$ cat src/rtl/uart_pkg.sv
// Shared UART definitions: receiver state encoding and default frame geometry,
// common to the receiver, transmitter and baud divider.
package uart_pkg;

  localparam int UART_DATA_BITS  = 8;
  localparam int UART_OVERSAMPLE = 16;

  typedef enum logic [2:0] {
    IDLE   = 3'd0,
    START  = 3'd1,
    DATA   = 3'd2,
    PARITY = 3'd3,
    STOP   = 3'd4,
    BREAK  = 3'd5
  } uart_state_t;

endpackage

$ cat src/rtl/uart_rx_sync.sv
// Two-flop synchronizer for the asynchronous serial line; both stages reset
// to the idle-high level so reset never looks like a start bit.
module uart_rx_sync (
  input  logic clk,
  input  logic rst,
  input  logic d,
  output logic q
);

  logic meta;

  // NOTE: non-blocking assignments make meta and q a true two-stage shift;
  // blocking ones would collapse them into a single flop.
  always_ff @(posedge clk) begin
    if (rst) begin
      meta <= 1'b1;
      q    <= 1'b1;
    end else begin
      meta <= d;
      q    <= meta;
    end
  end

endmodule

$ cat src/rtl/uart_rx_fsm.sv
// Oversampling 8N1 UART receiver clocked by clk and advanced by the divider's
// tick enable. Define UART_RX_PARITY_EN to add a parity bit and parity_err.
module uart_rx_fsm
  import uart_pkg::*;
#(
  parameter int DATA_BITS  = UART_DATA_BITS,
  parameter int OVERSAMPLE = UART_OVERSAMPLE
`ifdef UART_RX_PARITY_EN
  ,
  parameter bit PARITY_ODD = 1'b0
`endif
) (
  input  logic                 clk,
  input  logic                 rst,
  input  logic                 tick,
  input  logic                 rx_in,
  output logic [DATA_BITS-1:0] rx_data,
  output logic                 rx_valid,
  output logic                 frame_err,
`ifdef UART_RX_PARITY_EN
  output logic                 parity_err,
`endif
  output logic                 busy
);

  localparam int CW = $clog2(OVERSAMPLE);
  localparam int BW = $clog2(DATA_BITS);
  localparam logic [CW-1:0] CNT_HALF = CW'(OVERSAMPLE / 2 - 1);
  localparam logic [CW-1:0] CNT_LAST = CW'(OVERSAMPLE - 1);
  localparam logic [BW-1:0] BIT_LAST = BW'(DATA_BITS - 1);

  uart_state_t          state;
  logic [CW-1:0]        cnt;
  logic [BW-1:0]        bit_idx;
  logic [DATA_BITS-1:0] shreg;
  logic                 rx_s;
`ifdef UART_RX_PARITY_EN
  logic                 par_bad;
`endif

  uart_rx_sync u_sync (
    .clk (clk),
    .rst (rst),
    .d   (rx_in),
    .q   (rx_s)
  );

  assign busy = (state != IDLE);

  always_ff @(posedge clk) begin
    if (rst) begin
      state     <= IDLE;
      cnt       <= '0;
      bit_idx   <= '0;
      // NOTE: the shift register is reset as well; it is a handful of flops,
      // not a RAM, and a defined value keeps rx_data traceable after reset.
      shreg     <= '0;
      rx_data   <= '0;
      rx_valid  <= 1'b0;
      frame_err <= 1'b0;
`ifdef UART_RX_PARITY_EN
      parity_err <= 1'b0;
      par_bad    <= 1'b0;
`endif
    end else begin
      // Strobes default low every clk so each lasts exactly one cycle,
      // regardless of tick spacing.
      rx_valid  <= 1'b0;
      frame_err <= 1'b0;
`ifdef UART_RX_PARITY_EN
      parity_err <= 1'b0;
`endif
      if (tick) begin
        unique case (state)
          IDLE: begin
            if (!rx_s) begin
              state <= START;
              cnt   <= '0;
            end
          end
          START: begin
            if (cnt == CNT_HALF) begin
              // Mid start bit: a line already back high was only a glitch.
              cnt     <= '0;
              bit_idx <= '0;
              state   <= rx_s ? IDLE : DATA;
            end else begin
              cnt <= cnt + 1'b1;
            end
          end
          DATA: begin
            if (cnt == CNT_LAST) begin
              cnt     <= '0;
              shreg   <= {rx_s, shreg[DATA_BITS-1:1]};
              bit_idx <= bit_idx + 1'b1;
              if (bit_idx == BIT_LAST) begin
`ifdef UART_RX_PARITY_EN
                state <= PARITY;
`else
                state <= STOP;
`endif
              end
            end else begin
              cnt <= cnt + 1'b1;
            end
          end
`ifdef UART_RX_PARITY_EN
          PARITY: begin
            if (cnt == CNT_LAST) begin
              cnt     <= '0;
              par_bad <= rx_s ^ (^shreg) ^ PARITY_ODD;
              state   <= STOP;
            end else begin
              cnt <= cnt + 1'b1;
            end
          end
`endif
          STOP: begin
            if (cnt == CNT_LAST) begin
              cnt <= '0;
              if (rx_s) begin
                // Returning to IDLE mid stop bit lets the next start edge
                // be caught immediately for back-to-back frames.
                state <= IDLE;
`ifdef UART_RX_PARITY_EN
                if (par_bad) begin
                  parity_err <= 1'b1;
                end else begin
                  rx_data  <= shreg;
                  rx_valid <= 1'b1;
                end
`else
                rx_data  <= shreg;
                rx_valid <= 1'b1;
`endif
              end else begin
                frame_err <= 1'b1;
                state     <= BREAK;
              end
            end else begin
              cnt <= cnt + 1'b1;
            end
          end
          BREAK: begin
            if (rx_s) begin
              state <= IDLE;
            end
          end
          default: state <= IDLE;
        endcase
      end
    end
  end

endmodule

$ cat config.mk
export PLATFORM = ihp-sg13g2
export DESIGN_NAME = uart_rx_fsm
export DESIGN_NICKNAME = d
export VERILOG_FILES = /design/src/rtl/uart_pkg.sv /design/src/rtl/uart_rx_sync.sv /design/src/rtl/uart_rx_fsm.sv
export SDC_FILE = /design/constraint.sdc
export NUM_CORES = 1
export LEC_CHECK = 0
export BUFFER_PORTS_ARGS = -buffer_cell sg13g2_buf_2
export CORE_MARGIN = 25
export CORE_UTILIZATION = 47
export DETAILED_ROUTE_END_ITERATION = 10
export PLACE_DENSITY_LB_ADDON = 0.3
export RECOVER_POWER = 100
export SKIP_LAST_GASP = 1
export SYNTH_ARGS = -nofsm -noshare
export SYNTH_HDL_FRONTEND = slang
export SYNTH_SLANG_ARGS = --single-unit
$ cat constraint.sdc
create_clock -name clk -period 3 [get_ports clk]
set_input_delay 0.3 -clock clk [delete_from_list [all_inputs] [get_ports clk]]
set_output_delay 0.3 -clock clk [all_outputs]
set_load 0.05 [all_outputs]
==> results, run 1 <==
- The final period demand of the worst path is 1.555 ns.
- Setup repair after global routing left no endpoint under its margin.
- The detail-routed via count per cell is 5.580.
- The worst-case headroom to the max-slew limit is 84.37%.
- The remaining number of nets flagged by the antenna check after routing is 0.
- Data on the critical path is required at its endpoint by 2.70 ns.
- The area fraction in compound gates after synthesis is 14.56%.
- The number of max-slew violations in the final report is 0.
- The power density over cell area is 242.5 nW/um2.
- Synthesis inferred 30 register bits.
- The clock latency of the later-clocked register in the worst-skew pair is 0.22 ns.
- At the worst endpoint, the arrival time is 1.26 ns.
- The critical path in this run is classified as flop to output port.
- The die footprint is 16230 um2.
- The clock network fraction of design power is 26.2%.
- Detailed routing placed a total of 1901 um of wire on Metal3.
- The worst setup path is captured at an output port.
- Of the total synthesized cell area, the portion taken by XOR and XNOR cells is 0%.
- The tap cell instance count is 0.
- In this run, CTS created clock tree buffers numbering 9.
- The mux share of post-synthesis cell area is 2.577%.
- Gates resized during post-CTS repair numbered 0.
- Fill cells in the final layout number 358.
- For this block, the routed nets add up to 4429 um of wire.
- The count of distinct cell types in the synthesized netlist is 29.
- dfrbpq_1 takes more of the synthesized area than any other cell.
- The synthesized netlist occupies a cell area of 2816 um2.
- After technology mapping, the gate count stands at 173.
- Global routing consumed, over all layers together, 4.253% of the routing resources.
- The starting utilization of the core area is 48.50%.
- The routed length on Metal4 is 70 um.
- The CTS tree is done.
- Buffers added to address setup during post-CTS repair amount to 0.
- The width of the die is 127.4 um.
- The number of sinks handled by clock tree synthesis is 30.
- The synthesis-to-layout area growth is 13.21%.
- The first global-routing pass estimated 7495 um of wire.
- The number of global-route vias before repair is 1267.
- For this run, the post-layout net count is 230.
- Across the run, the number of max-cap violations was 0.
- Entering global routing, the biggest net connects 9 pins.
- The worst clock skew on the final layout is 0.002433 ns.
- The global placer's final weighted congestion is 0.4729.
- After Yosys synthesis, and, or, nand and nor cells account for 23.84% of the synthesized area.
- The number of optimization iterations in the first detailed-route pass is 4.
- At the pin with the least slew margin, the transition time is 0.3919 ns.
- The number of placement rows is 20.
- The CTS H-tree depth is 3.
- Of the synthesized area, sequential elements account for 52.19%.
- The clock transition time at the flip-flop clock pins of the worst setup and hold paths is 0.03 ns.
- The routed layout has 1261 vias.
- The share of the clock period used by the worst path after layout is 51.85%.
- The number of antenna violations at the first check in global routing was 0.
- The total grt overflow is 0.
- Sequential cells burn 70.1% of the power.
- The flow ran to the end, and the final reports show no timing, DRC or antenna violations.
- Detailed placement ended at an HPWL of 3473 um.
- Combinational logic burns 3.7% of the power.
- The kind of start point of the critical path is a flop.
- The finished layout holds 226 standard cells, fillers aside.
- For this design the total switching power over the nets is 112.1 uW.
- The number of max-fanout violations in the final report was 0.
- The detailed router put a total of 2457 um of wire on Metal2.
- Setup violations remaining at the end of the flow were counted as 0.
- The synthesized area divided by synthesized cell count is 16.28 um2.
- The maximum net fanout on the critical path is 7.
- The post-cts hold buffer count is 0.
- Yosys attributes the largest share of cell area to dfrbpq_1 52%, a21oi_1 8.1%, nand2_1 7.7%.
- The floorplan step set the die height to 127.4 um.
- The tree is rooted in a buf_4.
- In this run the standard cell core region covers 5806 um2.
- The worst IR drop on VDD is 2.871 mV.
- Summed over its instances, the top area cell type makes up 52.19% of the synthesized netlist area.
- The number of antenna repair diodes is 0.
- In the final timing run, aggregate negative setup slack is 0 ns.
- Dividing the detail-routed wire length by the instance count gives 19.60 um.
- The dominant register cell in the synthesized netlist is dfrbpq_1.
- The tightest min-delay check is of the input pin to flop type.
- The internal power is 660.7 uW.
- For this design the top-level I/O count stands at 15.
- In this run, placement finished with an instance count of 215.
- In this run, the number of DRC markers left after iteration 0 of detailed routing was 139.
- For this design the static power due to leakage is 168.0 nW.
- The number of DRC violations after detailed routing is 0.
- The library cells used most frequently in the layout, excluding fill and tap cells, are 30 x nand2_1, 30 x dfrbpq_1, 30 x tiehi, 25 x a21oi_1, 22 x buf_1.
- By area, the combinational part of the netlist is dominated by simple AND/OR/NAND/NOR gates.
- For this run, the number of Yosys warnings is 1.
- The deepest clock path buffer count is 2.
- The count of buffers added on input and output ports is 14.
- The switching share of power is 14.50%.
- Derived from the worst setup path, the maximum achievable clock frequency is 0.6429 GHz.
- The ratio of cells with drive above 1 in the final layout is 4.867%.
- The total count of hold-check failures in the final report is 0.
==> final timing paths <==
| check | startpoint | to | slack, ns | depth (start not counted) |
|---|---|---|---|---|
| worst max-delay path | state[1]$_SDFFE_PP0P_ | busy | 1.44 | 4 |
| worst max register to register | state[1]$_SDFFE_PP0P_ | rx_data[5]$_SDFFE_PP0P_ | 1.57 | 7 |
| worst min-delay path | rx_in | u_sync.meta$_SDFF_PP1_ | 0.25 | 2 |
| worst min register to register | u_sync.meta$_SDFF_PP1_ | u_sync.q$_SDFF_PP1_ | 0.28 | 1 |
==> synth_stat cells (2+ instances only) <==
cell,n
nor2_1,7
a221oi_1,2
nor2_2,3
nor3_1,4
nand4_1,3
a21o_1,2
buf_2,3
dfrbpq_1,30
nor2b_1,5
or2_1,3
buf_8,3
nand2_1,30
mux2_1,4
o21ai_1,13
and2_1,2
a21oi_1,25
buf_1,4
nand3_1,10
or4_1,2
nand3b_1,2
inv_1,8
==> through the flow <==
step	util, %	worst slack [ns]	total power, mW	instance area [um2]	hold slack, ns
after CTS	55.56	1.460	0.7821	3226	0.2380
after global routing	54.91	1.299	0.8079	3188	0.2208
after global placement	53.13	1.752	0.5759	3084	0.2693
final	54.91	1.445	0.7730	3188	0.2475
after detailed placement	53.13	1.708	0.5771	3084	0.2716
after floorplan	-	1.889	0.5716	3026	0.2665
==> power groups by stage <==
stage	registers (mW)	logic (mW)	clock network, mW
3_5_place_dp	0.548	0.0292	0
6_report	0.542	0.0285	0.202
4_1_cts	0.542	0.0292	0.211
3_3_place_gp	0.548	0.0281	0
5_1_grt	0.542	0.0322	0.234
2_1_floorplan	0.548	0.0241	0
==> critical path: stages (launching register included) <==
cell,delay [ns]
dfrbpq_1,0.22
buf_1,0.14
nor3_1,0.33
inv_1,0.14
buf_1,0.21
==> kinds of logic (layout without fill, tap and decap cells) <==
group                  count (synthesis)  after routing
AOI/OAI and AO/OA                     43             43
DFF                                   30             30
muxes                                  4              4
buffers and inverters                 19             43
and+or+nand+nor                       76             76
other                                  1             30
==> metal layers <==
metal	vias up	track usage, %	part of all wire (%)
Metal1	693	-	-
Metal2	551	11.17	55
Metal3	17	6.382	43
Metal4	0	0.02910	1.6
Metal5	-	0	0
==> cell type report <==
type	instances	area, um2	area share [%]
sequential	30	1470	46.10
multi-input combinational	123	1138	35.69
tie	30	217.7	6.830
timing repair buffer	24	177.8	5.578
clock buffer	9	130.6	4.098
inverter	8	43.55	1.366
clock inverter	2	10.89	0.3415
==> sequential cells by signal, indices dropped and copies added, names as in the netlist <==
signal and flops:
u_sync.meta 1, shreg 8, bit_idx 3, cnt 4, state 3, rx_data 8
rx_valid 1, frame_err 1, u_sync.q 1
No activity file was read; power rests on OpenSTA's default activity.
==> run 2: changes to the inputs <==
Clock period 3 ns to 1.6 ns, I/O delays scaled along.
==> run 2 against run 1 <==
- worst setup slack worse by 1.3 ns
- worst hold slack worse by 0.14 ns
- largest power group unchanged
- via count up 2.3%
- critical path depth stayed put
- total power is 88% higher
- clock power increased by 89%
- routed wire length about the same
- non-clock buffer count is 1 higher
- first-iteration DRC count decreased by 26%
==> results, run 2 (same netlist as run 1, synthesis figures left out) <==
- The first routing iteration left 103 violations.
- For the worst setup path, the data arrival time is 1.25 ns.
- The share of the clock period used by the worst path after layout is 87.95%.
- Setup repair after global routing left no endpoint under its margin.
- The filler cells instantiated in the layout total 354.
- Adding up every negative setup slack in the final design gives 0 ns.
- The fraction of the core area covered by cells at the end of the flow is 55.03%.
- The maximum number of pins on one net before global-route repair is 9.
- The post-cts hold buffer count is 0.
- The design received a total of 0 well taps at floorplan.
- Total power for the finished layout comes to 1.451 mW.
- The kind of start point of the critical path is a flop.
- The number of global-route vias before repair is 1280.
- The remaining number of nets flagged by the antenna check after routing is 0.
- The number of antenna violations at the first check in global routing was 0.
- The sequential cell area in the final layout is 1470 um2.
- Gates resized during post-CTS repair numbered 0.
- The area of combinational cells with multiple inputs is 1138 um2.
- The worst IR drop on VDD is 4.380 mV.
- The final layout contains 231 nets.
- For this run, design rule violations remaining after detail routing come to 0.
- The first global-routing pass estimated 7408 um of wire.
- The Metal2 wire length is 2477 um.
- For this design the static power due to leakage is 168.2 nW.
- The starting utilization of the core area is 48.50%.
- Across every metal layer, demand over resource in global routing totals 4.139%.
- The die footprint is 16230 um2.
- The Metal4 routing resource usage after global routing is 0%.
- The core region is 5806 um2.
- In the final layout, the registers with the most flip-flops are rx_data: 8 flops, shreg: 8 flops, cnt: 4 flops.
- The synthesis-to-layout area growth is 13.47%.
- The CTS H-tree depth is 3.
- The clock transition time at the flip-flop clock pins of the worst setup and hold paths is 0.04 ns.
- Buffers added to address setup during post-CTS repair amount to 0.
- The run finished with clean final reports.
- The number of placement rows is 20.
- The number of antenna repair diodes is 0.
- The startpoint-to-endpoint class of the critical path is flop to output port.
- The post-detailed-placement half-perimeter wirelength is 3487 um.
- The final period demand of the worst path is 1.407 ns.
- The final number of setup-violating endpoints is 0.
- The congestion estimate from routability-driven global placement came to 0.4743.
- 15 I/O pins were placed.
- The total routed wirelength is 4433 um.
- The routed length on Metal4 is 119 um.
- The width of the die is 127.4 um.
- The count of buffers inserted at the top-level ports is 14.
- The max-capacitance violation count is 0.
- The highest-utilization routing layer at the global route stage is Metal2.
- The chip height is 127.4 um.
- The detail-routed via count per cell is 5.683.
- The total overflow left after global routing is 0.
- The worst-case headroom to the max-slew limit is 85.06%.
- The global routing usage on Metal2 is 10.97%.
- The data required time of the worst path is 1.44 ns.
- The kind of path behind the tightest hold check is input pin to flop.
- After detailed routing, the average wire length per cell comes to 19.53 um.
- The number of max-fanout violations in the final report is 0.
- The number of max-slew violations in the final report is 0.
- The maximum net fanout on the critical path is 8.
- The clock buffer count from CTS is 9.
- Detailed routing inserted a total of 1290 vias.
- The power density over cell area is 454.0 nW/um2.
- The slew at the pin closest to its max-slew limit is 0.3745 ns.
- The total count of hold-check failures in the final report was 0.
- Wire segments on Metal3 add up to 1835 um in the final route.
- The root buffer cell is buf_4.
- In the layout the commonest cells are 30 x nand2_1, 30 x dfrbpq_1, 30 x tiehi, 25 x a21oi_1, 23 x buf_1.
- Counting along the longest clock path gives a buffer depth of 2.
- In the final layout, the share of cells above drive strength 1 is 5.286%.
- TritonCTS built the clock tree.
- The type of destination of the critical path is an output port.
- Global routing used 6.160% of the available Metal3 tracks.
- The fmax is 0.7106 GHz.
- The clock latency of the later-clocked register in the worst-skew pair is 0.22 ns.
- Counting every sink on the clock net gives 30.
- The pre-antenna-repair detailed-routing pass consisted of 4 iterations.
- On the final layout, the worst clock skew is 0.005552 ns.
[run 2: critical path, cell delays in order (launching register included)]
cell	delay (ns)
dfrbpq_1	0.23
buf_1	0.14
nor3_1	0.32
inv_1	0.14
buf_1	0.21
[run 2: worst paths after layout]
| kind | start | slack (ns) | cells past startpoint | to |
|---|---|---|---|---|
| worst max-delay path | state[1]$_SDFFE_PP0P_ | 0.19 | 4 | busy |
| worst max register to register | state[1]$_SDFFE_PP0P_ | 0.30 | 6 | rx_data[1]$_SDFFE_PP0P_ |
| worst min register to register | u_sync.meta$_SDFF_PP1_ | 0.29 | 1 | u_sync.q$_SDFF_PP1_ |
| worst min-delay path | rx_in | 0.11 | 2 | u_sync.meta$_SDFF_PP1_ |
[run 2: layout make-up]
class / instances / share of cell area, %
Sequential cell: 30 / 46.00
Multi-Input combinational cell: 123 / 35.60
Tie cell: 30 / 6.814
Timing Repair Buffer: 25 / 5.792
Clock buffer: 9 / 4.089
Inverter: 8 / 1.363
Clock inverter: 2 / 0.3407
[run 2: routing by layer]
layer   up-vias  share of wire, %
Metal1      693                 -
Metal4        0               2.7
Metal2      568                56
Metal3       29                41
Metal5        -                 0
[run 2: report_power, final]
group          switching [mW]  internal (mW)
clock                   0.172          0.209
combinational          0.0363         0.0162
sequential            0.00307           1.01
total                   0.211           1.24
[run 2: stage by stage]
step	std cells	setup WS (ns)	area (um2)	hold slack, ns
floorplan	202	0.4894	3026	0.2652
detailed placement	216	0.3882	3092	0.2757
global placement	216	0.4669	3092	0.2732
finish	227	0.1928	3195	0.1096
global route	227	0.06590	3195	0.08992
CTS	227	0.2230	3233	0.1010
==> run 3: changes to the inputs <==
Settings changed: CORE_UTILIZATION 47 to 40, CTS_CLUSTER_DIAMETER set to 80, RECOVER_POWER 100 to not set.
==> run 3 against run 2 <==
- routed wire length is 0.70% higher
- worst setup slack better by 0.065 ns
- fmax is 4.8% higher
- cell count is 0.44% lower
- combinational power is 5.1% higher
- clock power hardly changed
- clock skew is 0.0019 ns lower
- sequential share of layout area is 0.44 points lower
- design area is 0.97% higher
- total power is 0.10% higher
- critical path type unchanged
- critical endpoint unchanged
==> results, run 3 (same netlist as run 1, synthesis figures left out) <==
- The run finished with clean final reports.
- 0 antenna diodes ended up in the layout.
- The standard cell with the maximum stage delay on the critical path is nor3_1.
- For hold timing, the worst endpoint is u_sync.meta$_SDFF_PP1_.
- The worst-case headroom to the max-slew limit is 83.93%.
- The maximum number of pins on one net before global-route repair is 9.
- The total routed wirelength is 4464 um.
- The die footprint is 17930 um2.
- The number of cells on the worst reg-to-reg path is 6.
- The total grt overflow is 0.
- The filler cells instantiated in the layout total 400.
- The post-route cell area is 3226 um2.
- Clock tree synthesis found a total of 30 sinks.
- The clock passes through at most 2 buffers.
- The root buffer cell is buf_4.
- The tap cell instance count is 0.
- The post-detailed-placement cell area is 3084 um2.
- The worst clock skew on the final layout is 0.003617 ns.
- During placement, the flow inserted port buffers numbering 14.
- The power density over cell area is 450.1 nW/um2.
- The static power due to leakage is 218.1 nW.
- The first-pass GRT wire length is 7423 um.
- The data required time of the worst path is 1.44 ns.
- For this run, the detailed router's first-pass iteration total came to 4.
- The critical path goes through nor3_1, inv_1, buf_2.
- The starting utilization of the core area is 42.72%.
- The clock transition time at the flip-flop clock pins of the worst setup and hold paths is 0.04 ns.
- Data arrives at the worst endpoint at 1.18 ns.
- Derived from the worst setup path, the maximum achievable clock frequency is 0.7449 GHz.
- The clock network fraction of design power is 26.2%.
- The kind of path behind the tightest hold check is input pin to flop.
- The number of buffers inserted by post-CTS setup repair is 0.
- The routed via count is 1274.
- The top cell types in the final layout, fill and taps aside, are 30 x nand2_1, 30 x dfrbpq_1, 30 x tiehi, 25 x a21oi_1, 14 x buf_2.
- For this block, the initial DRC count from the detailed router was 128.
- The type of destination of the critical path is an output port.
- The number of max-fanout violations in the final report was 0.
- In this run the number of H-tree levels came out at 3.
- In the final layout, the registers with the most flip-flops are rx_data: 8 flops, shreg: 8 flops, cnt: 4 flops.
- The setup path with the least slack is of type flop to output port.
- In this run, CTS created clock tree buffers numbering 9.
- The core area is 6592 um2.
- At the pin with the least slew margin, the transition time is 0.4030 ns.
- The finished layout holds 226 standard cells, fillers aside.
- Measured along the x axis, the die boundary spans 133.9 um.
- Pin placement for this block handled 15 I/O pins.
- The worst IR drop on VDD is 4.979 mV.
- The delay of the slowest critical-path stage is 0.37 ns.
- The register-to-register setup slack is 0.38 ns.
- The switching share of power is 14.54%.
- The chip height is 133.9 um.
- Once detail routing completed, the nets flagged for antenna violations numbered 0.
- The worst hold path passes through 2 cells.
- The uppermost signal routing layer after detailed routing is Metal4.
- The total count of hold-check failures in the final report is 0.
- The number of hold buffers added after CTS was 0.
- Of the cells placed in the final design, the portion with a size suffix greater than 1 is 12.39%.
- After routing, the total negative slack on setup checks comes to 0 ns.
- The global placer's final weighted congestion is 0.4678.
- The max-capacitance violation count is 0.
- After layout, the worst path uses 83.91% of the clock period.
- Subtracting the final worst setup slack from the clock period gives 1.343 ns.
- For this design the total switching power over the nets is 211.1 uW.
- The synthesis-to-layout area growth is 14.56%.
- The reg-to-reg critical path endpoint is cnt[2]$_SDFFE_PP0P_.
- Gates resized during post-CTS repair numbered 0.
- The share of power burned in registers is 70.0%.
- The worst flop-to-flop path startpoint is state[0]$_SDFFE_PP0P_.
- The number of antenna violations at the first check in global routing came to 0.
- The number of placement rows is 21.
- The maximum net fanout on the critical path is 8.
- The global-route usage over all layers is 3.747%.
- Cells fill 48.94% of the core in the end.
- The post-detailed-placement half-perimeter wirelength is 3378 um.
- The total number of nets in the final design is 230.
- The final number of setup-violating endpoints is 0.
- Internal power comes to 1.241 mW.
- In the detailed route, the total length drawn on Metal4 is 66 um.
- The number of max-slew violations in the final report is 0.
- The cell total after placement is 215.
- The detail-routed via count per cell is 5.637.
- Setup repair after global routing left no endpoint under its margin.
- The kind of start point of the critical path is a flop.
- The CTS tree is done.
- In the routed design, unresolved DRC markers number 0.
- The Metal2 wire length is 2441 um.
- The number of global-route vias before repair is 1298.
- The average wire per cell in the routed design is 19.75 um.
- The routed length on Metal3 is 1955 um.
- Combinational logic burns 3.8% of the power.
- For the worst-skew pair, the clock arrives at the later sink with an insertion delay of 0.22 ns.
- In this run the most critical hold path is launched from rx_in.
==> run 3: worst max-delay path, delay by kind of cell (launching register included) <==
kind | cells | cell delay (ns)
simple gates | 1 | 0.37
buf+inv | 2 | 0.35
flops | 1 | 0.25
==> run 3: power groups by stage <==
stage | Combinational, mW | Clock, mW | Sequential, mW
detailed placement | 0.0541 | 0 | 1.03
finish | 0.0552 | 0.380 | 1.02
global route | 0.0630 | 0.429 | 1.02
global placement | 0.0539 | 0 | 1.03
CTS | 0.0542 | 0.396 | 1.02
floorplan | 0.0452 | 0 | 1.03
==> run 3: per-stage QoR <==
| step | total power [mW] | setup WS (ns) | hold WS (ns) |
|---|---|---|---|
| after global placement | 1.081 | 0.4400 | 0.2695 |
| after CTS | 1.466 | 0.2411 | 0.09963 |
| after detailed placement | 1.081 | 0.4024 | 0.2725 |
| after global routing | 1.508 | 0.09598 | 0.09134 |
| final | 1.452 | 0.2575 | 0.1054 |
| after floorplan | 1.072 | 0.4894 | 0.2652 |
==> run 3: worst max path at each step <==
stage                              end  cells after the start                   from  slack [ns]
2_1_floorplan    state[0]$_SDFFE_PP0P_                      5  state[1]$_SDFFE_PP0P_        0.49
3_3_place_gp   rx_data[6]$_SDFFE_PP0P_                      5    cnt[0]$_SDFFE_PP0P_        0.44
6_report                          busy                      3  state[2]$_SDFFE_PP0P_        0.26
4_1_cts                           busy                      3  state[2]$_SDFFE_PP0P_        0.24
3_5_place_dp       cnt[2]$_SDFFE_PP0P_                      6  state[0]$_SDFFE_PP0P_        0.40
5_1_grt                           busy                      3  state[2]$_SDFFE_PP0P_         0.1
==> run 3: area by class of cell <==
class | instances | area [um2] | share of cell area [%]
inverter | 8 | 43.55 | 1.350
clock inverter | 2 | 10.89 | 0.3375
timing repair buffer | 24 | 199.6 | 6.187
clock buffer | 9 | 130.6 | 4.050
sequential | 30 | 1470 | 45.56
multi-input combinational | 123 | 1154 | 35.77
tie | 30 | 217.7 | 6.749
==> run 3: layer usage <==
layer / up-vias / global-route usage [%]
Metal1: 694 / -
Metal2: 564 / 9.394
Metal3: 16 / 5.980
Metal4: 0 / 0
Metal5: - / 0
